===== config.mk =====
export PLATFORM = asap7
export DESIGN_NAME = spi_sp_ram_flat
export DESIGN_NICKNAME = d
export VERILOG_FILES = /design/src/rtl/spi_sp_ram_if.sv /design/src/rtl/spi_sp_ram.sv /design/src/flat_wrapper.sv
export SDC_FILE = /design/constraint.sdc
export NUM_CORES = 2
export LEC_CHECK = 0
export BUFFER_PORTS_ARGS = -buffer_cell BUFx2_ASAP7_75t_R
export CORE_AREA = 1 1 51.3 51.5
export CORNER = TC
export DETAILED_ROUTE_END_ITERATION = 7
export DIE_AREA = 0 0 52.3 52.5
export PLACE_DENSITY = 0.78
export REMOVE_ABC_BUFFERS = 1
export SLEW_MARGIN = 15
export SYNTH_ARGS = -nofsm -noshare
export SYNTH_HDL_FRONTEND = slang
export SYNTH_SLANG_ARGS = --single-unit

===== constraint.sdc =====
# times in ps, capacitances in fF
create_clock -name clk -period 347 [get_ports clk]
set_input_delay 52.05 -clock clk [delete_from_list [all_inputs] [get_ports clk]]
set_output_delay 52.05 -clock clk [all_outputs]
set_load 0.5 [all_outputs]

===== src/rtl/spi_sp_ram_if.sv =====
// Command/response bundle between the SPI slave and spi_sp_ram.
// The SPI slave drives din/rx_valid; the RAM returns dout/tx_valid and seq_err.
interface spi_sp_ram_if;
   logic [9:0] din;
   logic       rx_valid;
   logic [7:0] dout;
   logic       tx_valid;
   logic       seq_err;

   modport master (output din, rx_valid, input dout, tx_valid, seq_err);
   modport slave  (input din, rx_valid, output dout, tx_valid, seq_err);
endinterface


===== src/rtl/spi_sp_ram.sv =====
// Single-port RAM with a 10-bit command decoder and auto-incrementing read/write pointers.
// Optional SEQ_CHECK_EN macro: drops data commands issued before their address and pulses seq_err.
module spi_sp_ram #(
   parameter int ADDR_SIZE = 8
) (
   input  logic           clk,
   input  logic           rst,
   spi_sp_ram_if.slave    bus
);
   localparam int DEPTH = 2 ** ADDR_SIZE;
   localparam logic [ADDR_SIZE-1:0] PTR_ONE = ADDR_SIZE'(1);

   typedef enum logic [1:0] {
      OP_WR_ADDR = 2'b00,
      OP_WR_DATA = 2'b01,
      OP_RD_ADDR = 2'b10,
      OP_RD_DATA = 2'b11
   } op_t;

   typedef enum logic {
      ST_IDLE,
      ST_TX
   } state_t;

   state_t               r_state;
   state_t               w_state_nxt;
   logic [7:0]           r_mem [DEPTH];
   logic [ADDR_SIZE-1:0] r_wr_ptr;
   logic [ADDR_SIZE-1:0] r_rd_ptr;
   logic [7:0]           r_dout;
   logic                 r_seq_err;
   op_t                  w_op;
   logic                 w_illegal;
   logic                 w_accept;
   logic                 w_wr_addr;
   logic                 w_wr_data;
   logic                 w_rd_addr;
   logic                 w_rd_data;

`ifdef SEQ_CHECK_EN
   logic r_wr_ok;
   logic r_rd_ok;

   always_ff @(posedge clk) begin
      if (rst) begin
         r_wr_ok <= 1'b0;
         r_rd_ok <= 1'b0;
      end else begin
         if (w_wr_addr) r_wr_ok <= 1'b1;
         if (w_rd_addr) r_rd_ok <= 1'b1;
      end
   end
`endif

   always_comb begin
      w_op = op_t'(bus.din[9:8]);
`ifdef SEQ_CHECK_EN
      w_illegal = bus.rx_valid &&
                  (((w_op == OP_WR_DATA) && !r_wr_ok) ||
                   ((w_op == OP_RD_DATA) && !r_rd_ok));
`else
      w_illegal = 1'b0;
`endif
      w_accept  = bus.rx_valid && !w_illegal;
      w_wr_addr = w_accept && (w_op == OP_WR_ADDR);
      w_wr_data = w_accept && (w_op == OP_WR_DATA);
      w_rd_addr = w_accept && (w_op == OP_RD_ADDR);
      w_rd_data = w_accept && (w_op == OP_RD_DATA);
   end

   // Any accepted non-read word ends the transmit phase; dropped words leave it untouched
   always_comb begin
      w_state_nxt = r_state;
      if (w_accept) begin
         w_state_nxt = w_rd_data ? ST_TX : ST_IDLE;
      end
   end

   always_ff @(posedge clk) begin
      if (rst) r_state <= ST_IDLE;
      else     r_state <= w_state_nxt;
   end

   always_ff @(posedge clk) begin
      if (rst) begin
         r_wr_ptr  <= '0;
         r_rd_ptr  <= '0;
         r_dout    <= '0;
         r_seq_err <= 1'b0;
      end else begin
         r_seq_err <= w_illegal;
         if (w_wr_addr) r_wr_ptr <= bus.din[ADDR_SIZE-1:0];
         if (w_wr_data) r_wr_ptr <= r_wr_ptr + PTR_ONE;
         if (w_rd_addr) r_rd_ptr <= bus.din[ADDR_SIZE-1:0];
         if (w_rd_data) begin
            r_dout   <= r_mem[r_rd_ptr];
            r_rd_ptr <= r_rd_ptr + PTR_ONE;
         end
      end
   end

   // Storage is never cleared so contents survive reset; reset still blocks a write
   always_ff @(posedge clk) begin
      if (!rst && w_wr_data) r_mem[r_wr_ptr] <= bus.din[7:0];
   end

   assign bus.dout     = r_dout;
   assign bus.tx_valid = (r_state == ST_TX);
   assign bus.seq_err  = r_seq_err;
endmodule


===== src/flat_wrapper.sv =====
// flat-port wrapper written by rule: the top's interface ports become plain ports
module spi_sp_ram_flat 
#(
   parameter int ADDR_SIZE = 8
)
  (clk, rst, bus_din, bus_rx_valid, bus_dout, bus_tx_valid, bus_seq_err);
  spi_sp_ram_if bus_i ();
  input  logic clk;
  input  logic rst;
  input wire logic [$bits(bus_i.din)-1:0] bus_din;
  input wire logic [$bits(bus_i.rx_valid)-1:0] bus_rx_valid;
  output wire logic [$bits(bus_i.dout)-1:0] bus_dout;
  output wire logic [$bits(bus_i.tx_valid)-1:0] bus_tx_valid;
  output wire logic [$bits(bus_i.seq_err)-1:0] bus_seq_err;
  assign bus_i.din = bus_din;
  assign bus_i.rx_valid = bus_rx_valid;
  assign bus_dout = bus_i.dout;
  assign bus_tx_valid = bus_i.tx_valid;
  assign bus_seq_err = bus_i.seq_err;
  spi_sp_ram #(.ADDR_SIZE(ADDR_SIZE)) u_core (.clk(clk), .rst(rst), .bus(bus_i));
endmodule

Yosys cells after proc, flatten, opt, wreduce, memory -nomap -nowiden
Memory sizes are Yosys's and may differ from the RTL's. A register that Yosys moved wholly into a read port is not among the register bits.
Index checks and enable logic that the tools add are counted.
{"block": "op_classes", "n_eq_ne": 3, "reduce_logical": 9, "add_sub_neg": 2, "n_mux": 7}
{"cell": "two-way mux 8 bit", "n": 4}
{"cell": "adder 8 x 1 -> 8 bit (second input constant)", "n": 2}
{"cell": "logical AND 1 bit", "n": 5}
{"cell": "== test 2 bit (second input constant)", "n": 2}
{"cell": "nonzero test 2 bit", "n": 2}
{"cell": "two-way mux 1 bit", "n": 3}
{"cell": "== test 2 x 1 -> 1 bit (second input constant)", "n": 1}
{"cell": "zero test 2 bit", "n": 1}
{"cell": "zero test 1 bit", "n": 1}
{"block": "word_totals", "ramBits": 2048, "input_bits": 13, "output_inout_bits": 10, "n_memories": 1, "word_cells": 25, "regBits": 17}
{"memory": "u_core.r_mem", "depth": 256, "width": 8, "rd": 1, "rd_ports_with_merged_regs": 1, "write_ports": 1, "line": "spi_sp_ram.sv:27", "text": "logic [7:0] r_mem [DEPTH];"}

Depth between registers and ports, before layout
{"block": "logic_depth", "word_depth": 5, "mapped_depth": 11, "depth_no_buf": 7}

Worst setup path after synthesis
Ideal clock, no wire load.
{"block": "synth_path", "path_type": "in2reg", "from": "in rst", "to": "mem u_core.r_mem[128][5]", "path_stages": 10, "slack_ps": 5.8, "path_buffers": 3, "arrival_time_ps": 323.2, "setup_time_ps": 18.0, "t_required_ps": 329.0, "cell_sequence": "BUFx3 > INVx2 > AND4x1 > AND3x1 > AND3x1 > BUFx5 > NAND2x2 > BUFx3 > NAND2x1 > OA21x2"}
{"block": "synth_via", "elab_chain_len": 4}
{"item": "from (decl)", "line": "flat_wrapper.sv:9", "text": "input logic rst;"}
{"item": "zero test 1 bit", "line": "spi_sp_ram.sv:104", "text": "if (!rst && w_wr_data) r_mem[r_wr_ptr] <= bus.din[7:0];"}
{"item": "logical AND 1 bit", "line": "spi_sp_ram.sv:104"}
{"item": "two-way mux 1 bit", "line": "spi_sp_ram.sv:104"}
{"item": "two-way mux 1 bit (implied by the code)", "line": "spi_sp_ram.sv:104"}
{"item": "to (decl)", "line": "spi_sp_ram.sv:27"}
Every way passes these cells.

==> out/qor.txt <==
RSZ-0062 raised after global routing = true
Final Skew = 20.1 ps
Share of layout cells above drive strength 1 = 26.7%
M3 GRT Util = 29.0%
Max Cap Violations = 0
Adder-cell area share of the yosys netlist = 0%
Routability cong. = 0.605
Final hold viol count = 0
Post-synthesis register bit count = 2073
Reg-to-reg startpoint = u_core.r_rd_ptr[1]
Top Usage Layer GRT = M2
DR vias = 97219
GRT Residual Overflow = 0
Post-synth top area cell = DFFHQNx1
M2 Track Usage GR = 33.7%
Hpwl dp = 22100 µm
Syn Std Cell Area = 0.00143 mm²
XOR/XNOR Fraction of Synth Area = 0%
Filler Cell Count = 11817
Area occupied by multi-input gates = 721 µm²
CP endpoint kind = flop
Area fraction of the dominant cell type after synthesis = 42.2%
Worst VDD drop = 5.41 mV
Failing checks = negative setup slack
Cell area after layout = 0.00152 mm²
H-tree depth = 3
Fin crit share = 127%
Dpl cell area = 0.00145 mm²
Hold slack = 15.1 ps
M4 usage = 3.69%
Ys Warns = 1
Die W = 52.3 µm
Slew @ Worst Pin = 260 ps
WS Path Type = flop to flop
Post-Place Worst Slack = -90.7 ps
Largest net degree at the start of global routing = 89
Pwr/cell area = 9730 mW/mm²
CTS clk-pin slew, worst paths = 31 ps
Post-synthesis sequential area ratio = 42.2%
Boundary pin count = 23
HP Start = bus_rx_valid
Synth unique cells = 37
Largest family of logic cells by synthesized area = compound AO/OA/AOI/OAI gates
Drt first-iter violations = 2701
Final setup fails = 35
Row count = 186
Core box area = 0.00252 mm²
Via/cell ratio = 8.53
Drt drc = 0
Pleak = 1620 nW
Predominant post-synthesis flop cell = DFFHQNx1
Initial Util = 56.8%
Die H = 52.5 µm
Die area = 0.00275 mm²
Status = finished with violations
Setup TNS = -803 ps
P&R area growth vs syn = 6.13%
Compound-Gate Fraction of Synth Area = 28.9%
Placed insts = 11151
Routed WL = 33500 µm
Root Driver = BUFx16f
Sequential Area = 605 µm²
Top cells by area, synth = DFFHQNx1 (42%), AO21x1 (11%), NOR2x1 (7.9%)
Flop2flop setup slack = -92 ps
ANT cells = 0
CTS buffer count = 106
Clock Tree Buf Depth = 3
Synth async-reset ratio = 0%
IO buf count = 21
ANT nets after route = 0
Worst Path Max Fanout = 51
Drt first pass iters = 6
Clock latency on the worst-skew pair = 114 ps
CTS tree = built
Setup ws final = -92.1 ps
Critical Path AT = 530 ps
Hold Path Class = input port to flop
Required @ worst endpoint = 438 ps
Routed wire per std cell = 2.94 µm
Number of global-route vias before repair = 85413
Critical Path Source Type = flop
Clk sinks = 2073
First-pass GRT wire length = 49400 µm
Max Transition Viols Final = 0
Overall Global Routing Usage = 14.1%
Fin crit period = 439 ps
Fmax = 2280 MHz
Post-Synthesis Cells = 11004
Crit path launch = u_core.r_rd_ptr[1]
Final Instance Count excl. Fillers = 11399
Post-Synthesis Mean Instance Area = 0.130 µm²
Simple-gate share of the synthesized area = 21.4%
Nets = 10764
Worst rel slew slack = 18.7%
## through the flow
stage               utilization (%)  power, mW
floorplan                         -       8.49
global placement               57.3       8.67
detailed placement             57.3       8.68
CTS                            60.0       14.8
global route                   60.3       15.0
finish                         60.3       14.8
## worst max-delay path: stages, from the launching register on
cell and delay, ps:
DFFHQNx3 90, INVx4 14, BUFx6f 28, BUFx10 33, OA211x2 44, OAI21x1 12
AO221x1 38, AO33x2 52, OR3x1 40, NAND3x1 23
## logic make-up after synthesis
group,Yosys count
buffers and inverters,1657
DFF,2073
AOI/OAI and AO/OA,3812
other,1
and+or+nand+nor,3461
## cell usage after synthesis, types with 6 or more instances
master	instances
OA221x2	112
AND4x1	6
AND2x2	340
AO221x1	137
AND3x1	274
NOR2x1	1302
AOI211x1	158
AO33x2	23
AO31x2	16
BUFx4f	27
INVx1	576
BUFx2	813
OA33x2	8
OR3x1	30
OAI21x1	377
OA211x2	592
OA21x2	614
OR2x2	208
AO21x1	1755
AO32x1	7
NAND2x1	1241
OAI22x1	8
NAND2x2	14
NAND3x1	8
DFFHQNx1	2073
BUFx3	232
AND2x4	29
## metal layers
layer  up-vias  routed length [µm]
M1       36470                   -
M2       53712               11600
M3        6601               16500
M4         420                4660
M5          16                 693
M6           0                  26
M7           -                   0
## sequential cells by signal, indices dropped and copies added (netlist names)
register,flops
u_core.bus.tx_valid,1
u_core.r_rd_ptr,8
u_core.r_mem,2048
u_core.r_wr_ptr,8
u_core.bus.dout,8
## power by group
part	total (mW)	leakage [nW]	switching [mW]	internal, mW
combinational	1.29	1080	0.736	0.557
sequential	7.21	441	0.0517	7.16
clock	6.30	96.6	2.55	3.75
total	14.8	1620	3.34	11.5
## timing repair
item	CTS	global route
pin swaps	14	31
hold buffers	20	0
setup endpoints to repair	38	256
setup buffers	5	10
cloned	8	9
hold endpoints to repair	114	0
resized for setup	45	68
## cells in the final DEF, fill, tap and decap left out, types with 9 or more instances in the layout
| cell type | count |
|---|---|
| AO33x2 | 23 |
| NAND2x2 | 15 |
| AND2x2 | 324 |
| NAND2x1 | 1240 |
| BUFx10 | 41 |
| DFFHQNx1 | 2066 |
| AO21x1 | 1755 |
| BUFx8 | 11 |
| OR2x2 | 208 |
| OA21x2 | 614 |
| AO221x1 | 137 |
| BUFx3 | 286 |
| AO31x2 | 16 |
| BUFx16f | 14 |
| BUFx2 | 45 |
| BUFx24 | 112 |
| NOR2x1 | 1300 |
| BUFx6f | 315 |
| AND3x1 | 272 |
| INVx3 | 9 |
| OA221x2 | 112 |
| INVx5 | 10 |
| OR3x1 | 28 |
| AOI211x1 | 158 |
| AND2x4 | 45 |
| BUFx12f | 29 |
| INVx1 | 574 |
| BUFx4f | 30 |
| OAI21x1 | 377 |
| OA211x2 | 592 |
## worst paths after layout
kind,end,cells past startpoint
hold reg to reg,u_core.r_mem[164][1],2
setup reg to reg,u_core.bus.dout[7],9
hold / removal,u_core.bus.tx_valid,5
setup / recovery,u_core.bus.dout[7],9
## area by class of cell
cell class	count	area share, %
inverters	579	1.68
clock buffers	169	3.80
tie cells	1	0.00288
multi-input cells	7273	47.4
clock inverters	27	0.260
well taps	560	1.07
repair buffers	717	6.02
flip-flops and latches	2073	39.7
Note: power is estimated with default switching activity, not from simulation.
